===== src/rtl/spi_bit_counter_if.sv =====
// Control/status bundle between the SPI control FSM and the bit counter.
// Optional mark/mark_hit signals exist only when SPI_CNT_MARK_EN is defined.
interface spi_bit_counter_if #(
    parameter int WIDTH   = 5,
    parameter int FRAME_W = 8
);
    logic               clear;
    logic               start;
    logic               enable;
    logic [WIDTH-1:0]   len;
    logic               wrap_mode;
    logic [WIDTH-1:0]   count;
    logic               busy;
    logic               term_flag;
    logic               done;
    logic [FRAME_W-1:0] frames;
`ifdef SPI_CNT_MARK_EN
    logic [WIDTH-1:0]   mark;
    logic               mark_hit;

    modport master (
        output clear, start, enable, len, wrap_mode, mark,
        input  count, busy, term_flag, done, frames, mark_hit
    );

    modport slave (
        input  clear, start, enable, len, wrap_mode, mark,
        output count, busy, term_flag, done, frames, mark_hit
    );
`else
    modport master (
        output clear, start, enable, len, wrap_mode,
        input  count, busy, term_flag, done, frames
    );

    modport slave (
        input  clear, start, enable, len, wrap_mode,
        output count, busy, term_flag, done, frames
    );
`endif
endinterface


===== src/rtl/spi_bit_counter.sv =====
// Programmable SPI frame/bit counter: one-shot (stop in HOLD) or auto-reload.
// Optional boundary marker output enabled by defining SPI_CNT_MARK_EN.
module spi_bit_counter #(
    parameter int WIDTH   = 5,
    parameter int FRAME_W = 8
) (
    input  logic             clk,
    input  logic             reset,
    spi_bit_counter_if.slave bus
);

    typedef enum logic [1:0] {
        IDLE  = 2'd0,
        COUNT = 2'd1,
        HOLD  = 2'd2
    } state_t;

    state_t             state_q, state_d;
    logic [WIDTH-1:0]   count_q, count_d;
    logic [WIDTH-1:0]   len_q, len_d;
    logic               wrap_q, wrap_d;
    logic               busy_q, term_q;
    logic               done_q, done_d;
    logic [FRAME_W-1:0] frames_q, frames_d;
    logic [WIDTH-1:0]   last_bit;
    logic               accept_start;
`ifdef SPI_CNT_MARK_EN
    logic               mark_hit_q, mark_hit_d;
`endif

    assign last_bit     = len_q - WIDTH'(1);
    // A zero-length start is meaningless and is dropped; start never interrupts a frame.
    assign accept_start = bus.start && (bus.len != '0) && (state_q != COUNT);

    always_comb begin
        state_d  = state_q;
        count_d  = count_q;
        len_d    = len_q;
        wrap_d   = wrap_q;
        done_d   = 1'b0;
        frames_d = frames_q;
        if (bus.clear) begin
            state_d = IDLE;
            count_d = '0;
        end else begin
            case (state_q)
                IDLE, HOLD: begin
                    if (accept_start) begin
                        len_d   = bus.len;
                        wrap_d  = bus.wrap_mode;
                        count_d = '0;
                        state_d = COUNT;
                    end
                end
                COUNT: begin
                    if (bus.enable) begin
                        if (count_q == last_bit) begin
                            done_d   = 1'b1;
                            frames_d = frames_q + FRAME_W'(1);
                            if (wrap_q) begin
                                count_d = '0;
                            end else begin
                                count_d = len_q;
                                state_d = HOLD;
                            end
                        end else begin
                            count_d = count_q + WIDTH'(1);
                        end
                    end
                end
                default: begin
                    state_d = IDLE;
                    count_d = '0;
                end
            endcase
        end
    end

`ifdef SPI_CNT_MARK_EN
    // Pulse only when count is (re)loaded or stepped, so idle/held values never retrigger.
    always_comb begin
        mark_hit_d = 1'b0;
        if (!bus.clear && (accept_start || (state_q == COUNT && bus.enable)))
            mark_hit_d = (count_d == bus.mark);
    end
`endif

    always_ff @(posedge clk or negedge reset) begin
        if (!reset) begin
            state_q    <= IDLE;
            count_q    <= '0;
            len_q      <= '0;
            wrap_q     <= 1'b0;
            busy_q     <= 1'b0;
            term_q     <= 1'b0;
            done_q     <= 1'b0;
            frames_q   <= '0;
`ifdef SPI_CNT_MARK_EN
            mark_hit_q <= 1'b0;
`endif
        end else begin
            state_q    <= state_d;
            count_q    <= count_d;
            len_q      <= len_d;
            wrap_q     <= wrap_d;
            busy_q     <= (state_d == COUNT);
            term_q     <= (state_d == HOLD);
            done_q     <= done_d;
            frames_q   <= frames_d;
`ifdef SPI_CNT_MARK_EN
            mark_hit_q <= mark_hit_d;
`endif
        end
    end

    assign bus.count     = count_q;
    assign bus.busy      = busy_q;
    assign bus.term_flag = term_q;
    assign bus.done      = done_q;
    assign bus.frames    = frames_q;
`ifdef SPI_CNT_MARK_EN
    assign bus.mark_hit  = mark_hit_q;
`endif

endmodule


===== src/flat_wrapper.sv =====
// flat-port wrapper written by rule: the top's interface ports become plain ports
module spi_bit_counter_flat 
#(
    parameter int WIDTH   = 5,
    parameter int FRAME_W = 8
)
  (clk, reset, bus_clear, bus_start, bus_enable, bus_len, bus_wrap_mode, bus_count, bus_busy, bus_term_flag, bus_done, bus_frames);
  spi_bit_counter_if #(.WIDTH(WIDTH), .FRAME_W(FRAME_W)) bus_i ();
  input  logic clk;
  input  logic reset;
  input wire logic [$bits(bus_i.clear)-1:0] bus_clear;
  input wire logic [$bits(bus_i.start)-1:0] bus_start;
  input wire logic [$bits(bus_i.enable)-1:0] bus_enable;
  input wire logic [$bits(bus_i.len)-1:0] bus_len;
  input wire logic [$bits(bus_i.wrap_mode)-1:0] bus_wrap_mode;
  output wire logic [$bits(bus_i.count)-1:0] bus_count;
  output wire logic [$bits(bus_i.busy)-1:0] bus_busy;
  output wire logic [$bits(bus_i.term_flag)-1:0] bus_term_flag;
  output wire logic [$bits(bus_i.done)-1:0] bus_done;
  output wire logic [$bits(bus_i.frames)-1:0] bus_frames;
  assign bus_i.clear = bus_clear;
  assign bus_i.start = bus_start;
  assign bus_i.enable = bus_enable;
  assign bus_i.len = bus_len;
  assign bus_i.wrap_mode = bus_wrap_mode;
  assign bus_count = bus_i.count;
  assign bus_busy = bus_i.busy;
  assign bus_term_flag = bus_i.term_flag;
  assign bus_done = bus_i.done;
  assign bus_frames = bus_i.frames;
  spi_bit_counter #(.WIDTH(WIDTH), .FRAME_W(FRAME_W)) u_core (.clk(clk), .reset(reset), .bus(bus_i));
endmodule

===== config.mk =====
export PLATFORM = ihp-sg13g2
export DESIGN_NAME = spi_bit_counter_flat
export DESIGN_NICKNAME = d
export VERILOG_FILES = /design/src/rtl/spi_bit_counter_if.sv /design/src/rtl/spi_bit_counter.sv /design/src/flat_wrapper.sv
export SDC_FILE = /design/constraint.sdc
export NUM_CORES = 1
export LEC_CHECK = 0
export BUFFER_PORTS_ARGS = -buffer_cell sg13g2_buf_4
export CAP_MARGIN = 20
export CORE_MARGIN = 24
export CORE_UTILIZATION = 40
export CTS_CLUSTER_SIZE = 6
export DETAILED_ROUTE_END_ITERATION = 10
export GPL_TIMING_DRIVEN = 0
export SYNTH_ARGS = -nofsm -noshare
export SYNTH_HDL_FRONTEND = slang
export SYNTH_SLANG_ARGS = --single-unit

===== constraint.sdc =====
create_clock -name clk -period 1.65 [get_ports clk]
set_clock_uncertainty 0.1 [all_clocks]
set_input_delay 0.0825 -clock clk [delete_from_list [all_inputs] [get_ports clk]]
set_output_delay 0.0825 -clock clk [all_outputs]
set_load 0.03 [all_outputs]

==> impl_metrics.yaml, run 1 <==
pwr:
  powerDensity_nw_per_um2: 480
  ir_worst_vdd_v: 0.00376
  p_total_mw: 1.49
  leakage_nw: 197
floorplanning:
  fp-row-count: 20
  io-pin-count: 27
  coreArea_um2: 5910
  dieArea_um2: 16000
  die_w_um: 127
  tap_cells: 0
  start_util: 0.418
  die_y_um: 127
sta:
  finalSetupViolations: 0
  finalHoldViolCount: 0
  timing.final.crit_share: 0.944
  whs_ns: 0.0530
  final_max_slew_viol_count: 0
  rsz0062_at_grt: "false"
  slew_headroom: 0.907
  drv_fanout: 0
  tightestPinTransition_ns: 0.234
  max_freq_mhz: 642
  setup_tns_ns: 0
  period_minus_slack_ns: 1.56
synthesis:
  synth_top_area_frac: 0.436
  seq_area_frac_synth: 0.436
  synth_area_leaders: "dfrbpq_1 44%, nor4_2 5.3%, mux2_1 5.1%, xor2_1 4.7%, o21ai_1 4.0%"
  synth_cell_types: 28
  ys.warnings.count: 1
  avgSynthCellArea_um2: 17.8
  synth-main-ff-cell: "dfrbpq_1"
  synth.net_count: 150
  synthCells: 139
  synth_top_cell_by_area: "dfrbpq_1"
  synth_area_um2: 2470
  synth.ff_latch_count: 22
clock_network:
  htree_levels: 2
  clk_pin_slew_ns: 0.04
  clock-sinks: 22
  clk_path_buf_depth: 2
  insertion_delay_ns: 0.19
  root_buffer: "buf_4"
  cts_tree: "built"
  cts_made_buffers: 5
worst_setup_path:
  cp_max_fo: 8
  end_kind: "flop"
  required_ns: 1.61
  start_kind: "flop"
  cp.arrival_ns: 1.52
  worstSetupPathType: "flop to flop"
drt:
  avgRoutedWirePerCell_um: 27.8
  routed_wl_mm: 5.21
  first_iter_violations: 86
  postRouteAntennaNets: 0
  drc: 0
  via_count: 1211
  via_per_inst: 6.48
  dr.pass1.iters: 4
cells_and_area:
  num_antenna_cells: 0
  layout_commonest_cell: "buf_4"
  drive_above_1_share: 0.257
  n_fill_cell: 333
  layout_common_cells: "34 x buf_4, 22 x dfrbpq_1, 11 x o21ai_1, 9 x buf_1"
  area_growth_pct: 25.4
  fin_nets: 198
global_route:
  grt_pass1_vias: 1234
  grt_max_degree: 9
  antenna_found_initial: 0
  grt_usage: 0.0470
  overflow: 0
  grt_pass1_wl_mm: 8.23
placed_design:
  gp_congestion: 0.487
  hpwl_mm: 3.96
  portBuffers: 26
worst_hold_path:
  min_path_type: "input port to flop"
run_status:
  outcome: "finished, final reports clean"
job:
  max_cap_violations: 0
## final timing paths
| kind | startpoint | endpoint | slack [ns] | depth (start not counted) |
|---|---|---|---|---|
| hold reg to reg | u_core.bus.frames[7]$_DFFE_PN0P_ | u_core.bus.frames[7]$_DFFE_PN0P_ | 0.18 | 1 |
| hold / removal | bus_clear | u_core.bus.count[0]$_DFFE_PN0P_ | 0.05 | 3 |
| setup reg to reg | u_core.bus.count[1]$_DFFE_PN0P_ | u_core.bus.count[2]$_DFFE_PN0P_ | 0.09 | 8 |
| max in group asynchronous | reset | u_core.bus.frames[5]$_DFFE_PN0P_ | 1.04 | 3 |
| setup / recovery | u_core.bus.count[1]$_DFFE_PN0P_ | u_core.bus.count[2]$_DFFE_PN0P_ | 0.09 | 8 |
| min in group asynchronous | reset | u_core.len_q[1]$_DFFE_PN0P_ | 0.10 | 2 |
## metal layers
layer,track usage,vias up,routed length (um)
Metal4,0,0,156
Metal3,0.0658,45,2070
Metal5,0,-,0
Metal2,0.130,556,2980
Metal1,-,610,-
## state kept, by name (all words and copies together), names as in the netlist
name / count
u_core.len_q: 5
u_core.bus.frames: 8
u_core.bus.count: 5
u_core.wrap_q: 1
u_core.bus.done: 1
u_core.state_q: 1
u_core.bus.busy: 1
## what timing repair did
item                                   CTS  global route
endpoints found under the hold margin    6             0
setup buffers                            0             0
setup endpoints to repair                0             6
gates resized for setup                  0             2
hold buffers                             6             0
## synth_stat cells, types with 5 or more instances
| cell type | number |
|---|---|
| mux2_1 | 7 |
| nor2_1 | 5 |
| nand2_1 | 5 |
| nand4_1 | 5 |
| o21ai_1 | 11 |
| and3_1 | 5 |
| or4_1 | 6 |
| nor4_2 | 6 |
| xor2_1 | 8 |
| nor3_1 | 5 |
| dfrbpq_1 | 22 |
| inv_1 | 6 |
| nand3_1 | 5 |
| nor2b_1 | 5 |
| nand2b_1 | 6 |
| nand3b_1 | 5 |
## worst max-delay path, stage by stage, from the launching register on
cell and delay, ns:
dfrbpq_1 0.27, nand2_1 0.14, or3_1 0.16, a21o_1 0.12, buf_2 0.10, buf_2 0.10, buf_1 0.16, o21ai_1 0.16
nand4_1 0.12
## stage by stage
step	util	setup WS, ns	instance area, um^2	instances
6_report	0.524	0.0928	3100	187
5_1_grt	0.524	0.00447	3100	187
4_1_cts	0.524	0.0807	3100	187
3_5_place_dp	0.493	0.100	2920	174
3_3_place_gp	0.482	0.326	2850	165
2_1_floorplan	-	0.319	2470	139
## cell families (layout without fill, tap and decap cells)
group	count (synthesis)	after routing	synth area share
AO/OA/AOI/OAI	14	14	0.0572
XOR/XNOR	12	12	0.0704
buffers and inverters	15	63	0.0660
flip-flops	22	22	0.436
multiplexers	7	7	0.0514
AND/OR/NAND/NOR	69	69	0.319
## power by group
group          switching, mW  total [mW]  internal (mW)
clock network          0.123       0.238          0.115
logic                  0.193       0.389          0.196
registers             0.0581       0.861          0.803
total                  0.374        1.49           1.11
## area by class of cell
| type | count | area (um^2) | area share |
|---|---|---|---|
| Timing Repair Buffer | 41 | 544 | 0.176 |
| Sequential cell | 22 | 1080 | 0.348 |
| Multi-Input combinational cell | 102 | 1230 | 0.397 |
| Inverter | 6 | 32.7 | 0.0105 |
| Clock buffer | 5 | 72.6 | 0.0234 |
| Clock inverter | 2 | 10.9 | 0.00351 |
| Buffer | 9 | 131 | 0.0421 |
Note: power is estimated with default switching activity, not from simulation.
==> run 2: changes to the inputs <==
--- a/config.mk
+++ b/config.mk
@@ -12,6 +12,7 @@
 export CTS_CLUSTER_SIZE = 6
 export DETAILED_ROUTE_END_ITERATION = 10
 export GPL_TIMING_DRIVEN = 0
+export REMOVE_ABC_BUFFERS = 1
 export SYNTH_ARGS = -nofsm -noshare
 export SYNTH_HDL_FRONTEND = slang
 export SYNTH_SLANG_ARGS = --single-unit
==> run 2 against run 1 <==
Effect of this change: non-clock buffer count down 4; worst setup slack better by 0.019 ns; largest power group unchanged; power down 4.3%; worst hold slack worse by 0.0064 ns; highest routed layer unchanged; sequential power about the same; die area unchanged.
==> impl_metrics.yaml, run 2 (same netlist as run 1, synthesis figures left out) <==
sta:
  drv_fanout: 0
  max_freq_mhz: 650
  period_minus_slack_ns: 1.54
  slew_headroom: 0.848
  tightestPinTransition_ns: 0.380
  fin_ws_ns: 0.112
  finalHoldViolCount: 0
  finalSetupViolations: 0
  timing.final.crit_share: 0.932
  rsz0062_at_grt: "false"
  final_max_slew_viol_count: 0
global_route:
  antenna_found_initial: 0
  grt_max_degree: 9
  grt_pass1_vias: 1198
  overflow: 0
  grt_usage: 0.0438
  grt_pass1_wl_mm: 7.68
clock_network:
  htree_levels: 2
  cts_made_buffers: 5
  root_buffer: "buf_4"
  clock-sinks: 22
  cts_tree: "built"
  postCtsResizedCells: 0
  cts_setup_buffers: 0
  ctsHoldBuffers: 6
  clk_pin_slew_ns: 0.05
  clk_path_buf_depth: 2
  insertion_delay_ns: 0.19
pwr:
  pwr-share-comb: 0.229
  seq_power_share: 0.604
  p_total_mw: 1.42
  ir_worst_vdd_v: 0.00335
  intPower_mw: 1.06
  leakage_nw: 198
  net-switching-power_mw: 0.361
  clockPowerShare: 0.167
  power.share.switching: 0.253
  powerDensity_nw_per_um2: 474
drt:
  first_iter_violations: 29
  via_per_inst: 6.31
  postRouteAntennaNets: 0
  avgRoutedWirePerCell_um: 26.9
  drc: 0
  via_count: 1155
  dr.pass1.iters: 4
  routed_wl_mm: 4.92
floorplanning:
  tap_cells: 0
  die_w_um: 127
  io-pin-count: 27
  start_util: 0.418
  dieArea_um2: 16000
  coreArea_um2: 5910
  fp-row-count: 20
  die_y_um: 127
run_status:
  outcome: "finished, final reports clean"
worst_setup_path:
  cp.arrival_ns: 1.51
  r2r_start: "u_core.bus.count[4]$_DFFE_PN0P_"
  slowest_delay_ns: 0.23
  end_kind: "flop"
  path_cells: "xnor2_1 -> nor2b_1 -> a221oi_1 -> buf_1 -> buf_1 -> or4_1 -> nand4_1"
  cp_slowest_cell: "dfrbpq_1"
  crit_top_cell: "buf_1"
  cp_max_fo: 8
  required_ns: 1.62
  startpoint: "u_core.bus.count[4]$_DFFE_PN0P_"
  worstSetupPathType: "flop to flop"
  start_kind: "flop"
cells_and_area:
  drive_above_1_share: 0.213
  largest_register_ffs: 8
  layout_common_cells: "31 x buf_4, 22 x dfrbpq_1, 14 x buf_1, 11 x o21ai_1"
  num_antenna_cells: 0
  n_fill_cell: 348
  area_growth_pct: 21.4
  layout_commonest_cell: "buf_4"
  stdcell_count: 183
  fin_nets: 194
worst_hold_path:
  min_path_type: "input port to flop"
  min-delay-start: "bus_clear"
placed_design:
  dp.cells: 170
  gp_congestion: 0.511
  portBuffers: 26
  place_ws_ns: 0.145
  hpwl_mm: 3.76
job:
  max_cap_violations: 0
[run 2: cell types whose count changed in the layout (fill, tap and decap cells not counted), sizes merged]
| cell | before | now |
|---|---|---|
| buf | 49 | 45 |
[run 2: path summary, 6_finish.rpt]
path                                                         end  slack [ns]  depth (start not counted)
worst min register to register  u_core.bus.frames[7]$_DFFE_PN0P_        0.18                          1
min in group asynchronous       u_core.bus.frames[7]$_DFFE_PN0P_        0.09                          2
worst max register to register   u_core.bus.count[1]$_DFFE_PN0P_        0.11                          7
worst min-delay path             u_core.bus.count[0]$_DFFE_PN0P_        0.05                          3
worst max-delay path             u_core.bus.count[1]$_DFFE_PN0P_        0.11                          7
max in group asynchronous        u_core.bus.count[2]$_DFFE_PN0P_        1.05                          3
[run 2: worst max-delay path: cells and delay by family (launching register included)]
| kind | cells | cell delay [ns] |
|---|---|---|
| xor+xnor | 1 | 0.14 |
| flops | 1 | 0.23 |
| simple gates | 3 | 0.34 |
| buf+inv | 2 | 0.37 |
| compound gates | 1 | 0.23 |
[run 2: power groups by stage]
| stage | combinational, mW | clock, mW | sequential, mW |
|---|---|---|---|
| 6_report | 0.326 | 0.238 | 0.860 |
| 5_1_grt | 0.352 | 0.268 | 0.868 |
| 4_1_cts | 0.326 | 0.246 | 0.860 |
| 3_5_place_dp | 0.316 | 0 | 0.869 |
| 3_3_place_gp | 0.279 | 0 | 0.868 |
| 2_1_floorplan | 0.162 | 0 | 0.882 |
[run 2: area by class of cell]
type / count / area [um^2] / area share
clock buffers: 5 / 72.6 / 0.0242
clock inverters: 2 / 10.9 / 0.00363
inverters: 6 / 32.7 / 0.0109
multi-input cells: 102 / 1230 / 0.410
flip-flops and latches: 22 / 1080 / 0.359
repair buffers: 46 / 577 / 0.192
[run 2: metrics by stage]
stage | TNS [ns] | instance area (um^2) | hold slack [ns] | utilization
floorplan | -5.50 | 2340 | 0.0795 | -
global placement | -9.84 | 2720 | 0.169 | 0.460
detailed placement | 0 | 2820 | 0.172 | 0.477
CTS | 0 | 3000 | 0.0369 | 0.508
global route | 0 | 3000 | 0.0493 | 0.508
finish | 0 | 3000 | 0.0466 | 0.508
[run 2: routing by layer]
layer / routed length [um] / vias to the layer above / track usage
Metal5: 0 / - / 0
Metal4: 92 / 0 / 0
Metal3: 2230 / 17 / 0.0730
Metal2: 2590 / 532 / 0.106
Metal1: - / 606 / -
==> run 3: changes to the inputs <==
--- a/config.mk
+++ b/config.mk
@@ -12,6 +12,7 @@
 export CTS_CLUSTER_SIZE = 6
 export DETAILED_ROUTE_END_ITERATION = 10
 export GPL_TIMING_DRIVEN = 0
+export PLACE_DENSITY = 0.67
 export REMOVE_ABC_BUFFERS = 1
 export SYNTH_ARGS = -nofsm -noshare
 export SYNTH_HDL_FRONTEND = slang
==> run 3 against run 2 <==
Effect of this change: non-clock buffer count did not move; clock-buffer cell count did not move; highest routed layer unchanged; combinational power barely moved; critical path type unchanged; largest cell class unchanged.
==> impl_metrics.yaml, run 3 (same netlist as run 1, synthesis figures left out) <==
run_status:
  outcome: "finished, final reports clean"
sta:
  rsz0062_at_grt: "false"
  timing.final.crit_share: 0.898
  fin_ws_ns: 0.169
  drv_fanout: 0
  final_max_slew_viol_count: 0
  finalSetupViolations: 0
  period_minus_slack_ns: 1.48
  max_freq_mhz: 675
  finalHoldViolCount: 0
  tightestPinTransition_ns: 0.362
  whs_ns: 0.0509
  slew_headroom: 0.856
pwr:
  ir_worst_vdd_v: 0.00327
  pwr-share-comb: 0.228
  leakage_nw: 198
  intPower_mw: 1.06
  p_total_mw: 1.42
  power.share.switching: 0.250
  clockPowerShare: 0.165
  seq_power_share: 0.607
  powerDensity_nw_per_um2: 472
  net-switching-power_mw: 0.355
clock_network:
  postCtsResizedCells: 0
  root_buffer: "buf_4"
  cts_made_buffers: 5
  insertion_delay_ns: 0.19
  clk_pin_slew_ns: 0.04
  clock-sinks: 22
  cts_tree: "built"
  clk_path_buf_depth: 2
  htree_levels: 2
floorplanning:
  die_w_um: 127
  io-pin-count: 27
  die_y_um: 127
  start_util: 0.418
  coreArea_um2: 5910
  dieArea_um2: 16000
  fp-row-count: 20
  tap_cells: 0
cells_and_area:
  n_fill_cell: 353
  layout_commonest_cell: "buf_4"
  multi_input_area_um2: 1230
  fin_nets: 194
  area_growth_pct: 21.4
  final_area_um2: 3000
  drive_above_1_share: 0.213
  num_antenna_cells: 0
  largest_register_ffs: 8
  seq_area_um2: 1080
  layout_common_cells: "31 x buf_4, 22 x dfrbpq_1, 14 x buf_1, 11 x o21ai_1"
worst_setup_path:
  cp.arrival_ns: 1.45
  path_cells: "or3_1 -> nor4_1 -> a221oi_1 -> buf_1 -> buf_1 -> nor4_2 -> xor2_1"
  required_ns: 1.62
  path_delay_family: "simple AND/OR/NAND/NOR gates"
  critPathBufInv: 2
  crit_top_cell: "buf_1"
  end_kind: "flop"
  reg2regPathDepth: 7
  start_kind: "flop"
  slowest_delay_ns: 0.24
  worstSetupPathType: "flop to flop"
  cp_max_fo: 8
  crit_cells: 7
  cp_slowest_cell: "dfrbpq_1"
drt:
  via_per_inst: 6.21
  via_count: 1137
  dr.pass1.iters: 4
  routed_wl_mm: 4.85
  postRouteAntennaNets: 0
  drc: 0
  first_iter_violations: 74
  avgRoutedWirePerCell_um: 26.5
placed_design:
  place_ws_ns: 0.172
  gp_congestion: 0.499
  hpwl_mm: 3.83
  placed_area_um2: 2820
  portBuffers: 26
global_route:
  grt_pass1_wl_mm: 7.96
  antenna_found_initial: 0
  grt_max_degree: 9
  grt_usage: 0.0445
  overflow: 0
  grt_pass1_vias: 1127
worst_hold_path:
  holdPathStages: 3
  min_path_type: "input port to flop"
job:
  max_cap_violations: 0
-- run 3: cell counts in the layout (fill, tap and decap cells not counted) --
Identical to the previous run, type by type.
-- run 3: metrics by stage --
step,setup TNS (ns),instances,util
finish,0,183,0.508
global placement,-9.58,156,0.460
detailed placement,0,170,0.477
floorplan,-5.50,130,-
global route,0,183,0.508
CTS,0,183,0.508
-- run 3: worst paths after layout --
| kind | start | endpoint | slack (ns) |
|---|---|---|---|
| setup / recovery | u_core.len_q[0]$_DFFE_PN0P_ | u_core.bus.frames[2]$_DFFE_PN0P_ | 0.17 |
| hold / removal | bus_clear | u_core.bus.count[0]$_DFFE_PN0P_ | 0.05 |
| setup reg to reg | u_core.len_q[0]$_DFFE_PN0P_ | u_core.bus.frames[2]$_DFFE_PN0P_ | 0.17 |
| hold reg to reg | u_core.bus.frames[7]$_DFFE_PN0P_ | u_core.bus.frames[7]$_DFFE_PN0P_ | 0.18 |
| max in group asynchronous | reset | u_core.bus.done$_DFF_PN0_ | 1.02 |
| min in group asynchronous | reset | u_core.bus.frames[6]$_DFFE_PN0P_ | 0.12 |
-- run 3: final cells by class --
| type | instances | area share |
|---|---|---|
| Clock buffer | 5 | 0.0242 |
| Timing Repair Buffer | 46 | 0.192 |
| Multi-Input combinational cell | 102 | 0.410 |
| Clock inverter | 2 | 0.00363 |
| Inverter | 6 | 0.0109 |
| Sequential cell | 22 | 0.359 |
-- run 3: worst register-to-register path, stage delays in order (launching register included) --
cell and delay [ns]:
dfrbpq_1 0.24, or3_1 0.18, nor4_1 0.15, a221oi_1 0.07, buf_1 0.15, buf_1 0.19
nor4_2 0.17, xor2_1 0.12
-- run 3: power by group through the flow --
stage | registers [mW] | logic (mW) | clock network, mW
2_1_floorplan | 0.882 | 0.162 | 0
3_3_place_gp | 0.866 | 0.278 | 0
3_5_place_dp | 0.870 | 0.316 | 0
4_1_cts | 0.861 | 0.326 | 0.242
5_1_grt | 0.870 | 0.355 | 0.268
6_report | 0.861 | 0.323 | 0.233
-- run 3: layer usage --
metal   vias to the layer above  global-route usage  wire length [um]
Metal1                      603                   -                 -
Metal2                      500               0.115              2570
Metal3                       34              0.0683              2070
Metal4                        0                   0               210
Metal5                        -                   0                 0
-- run 3: repair_timing --
action                                 4_1_cts  5_1_grt
hold buffers                                 6        0
setup buffers                                0        0
endpoints found under the hold margin        6        0
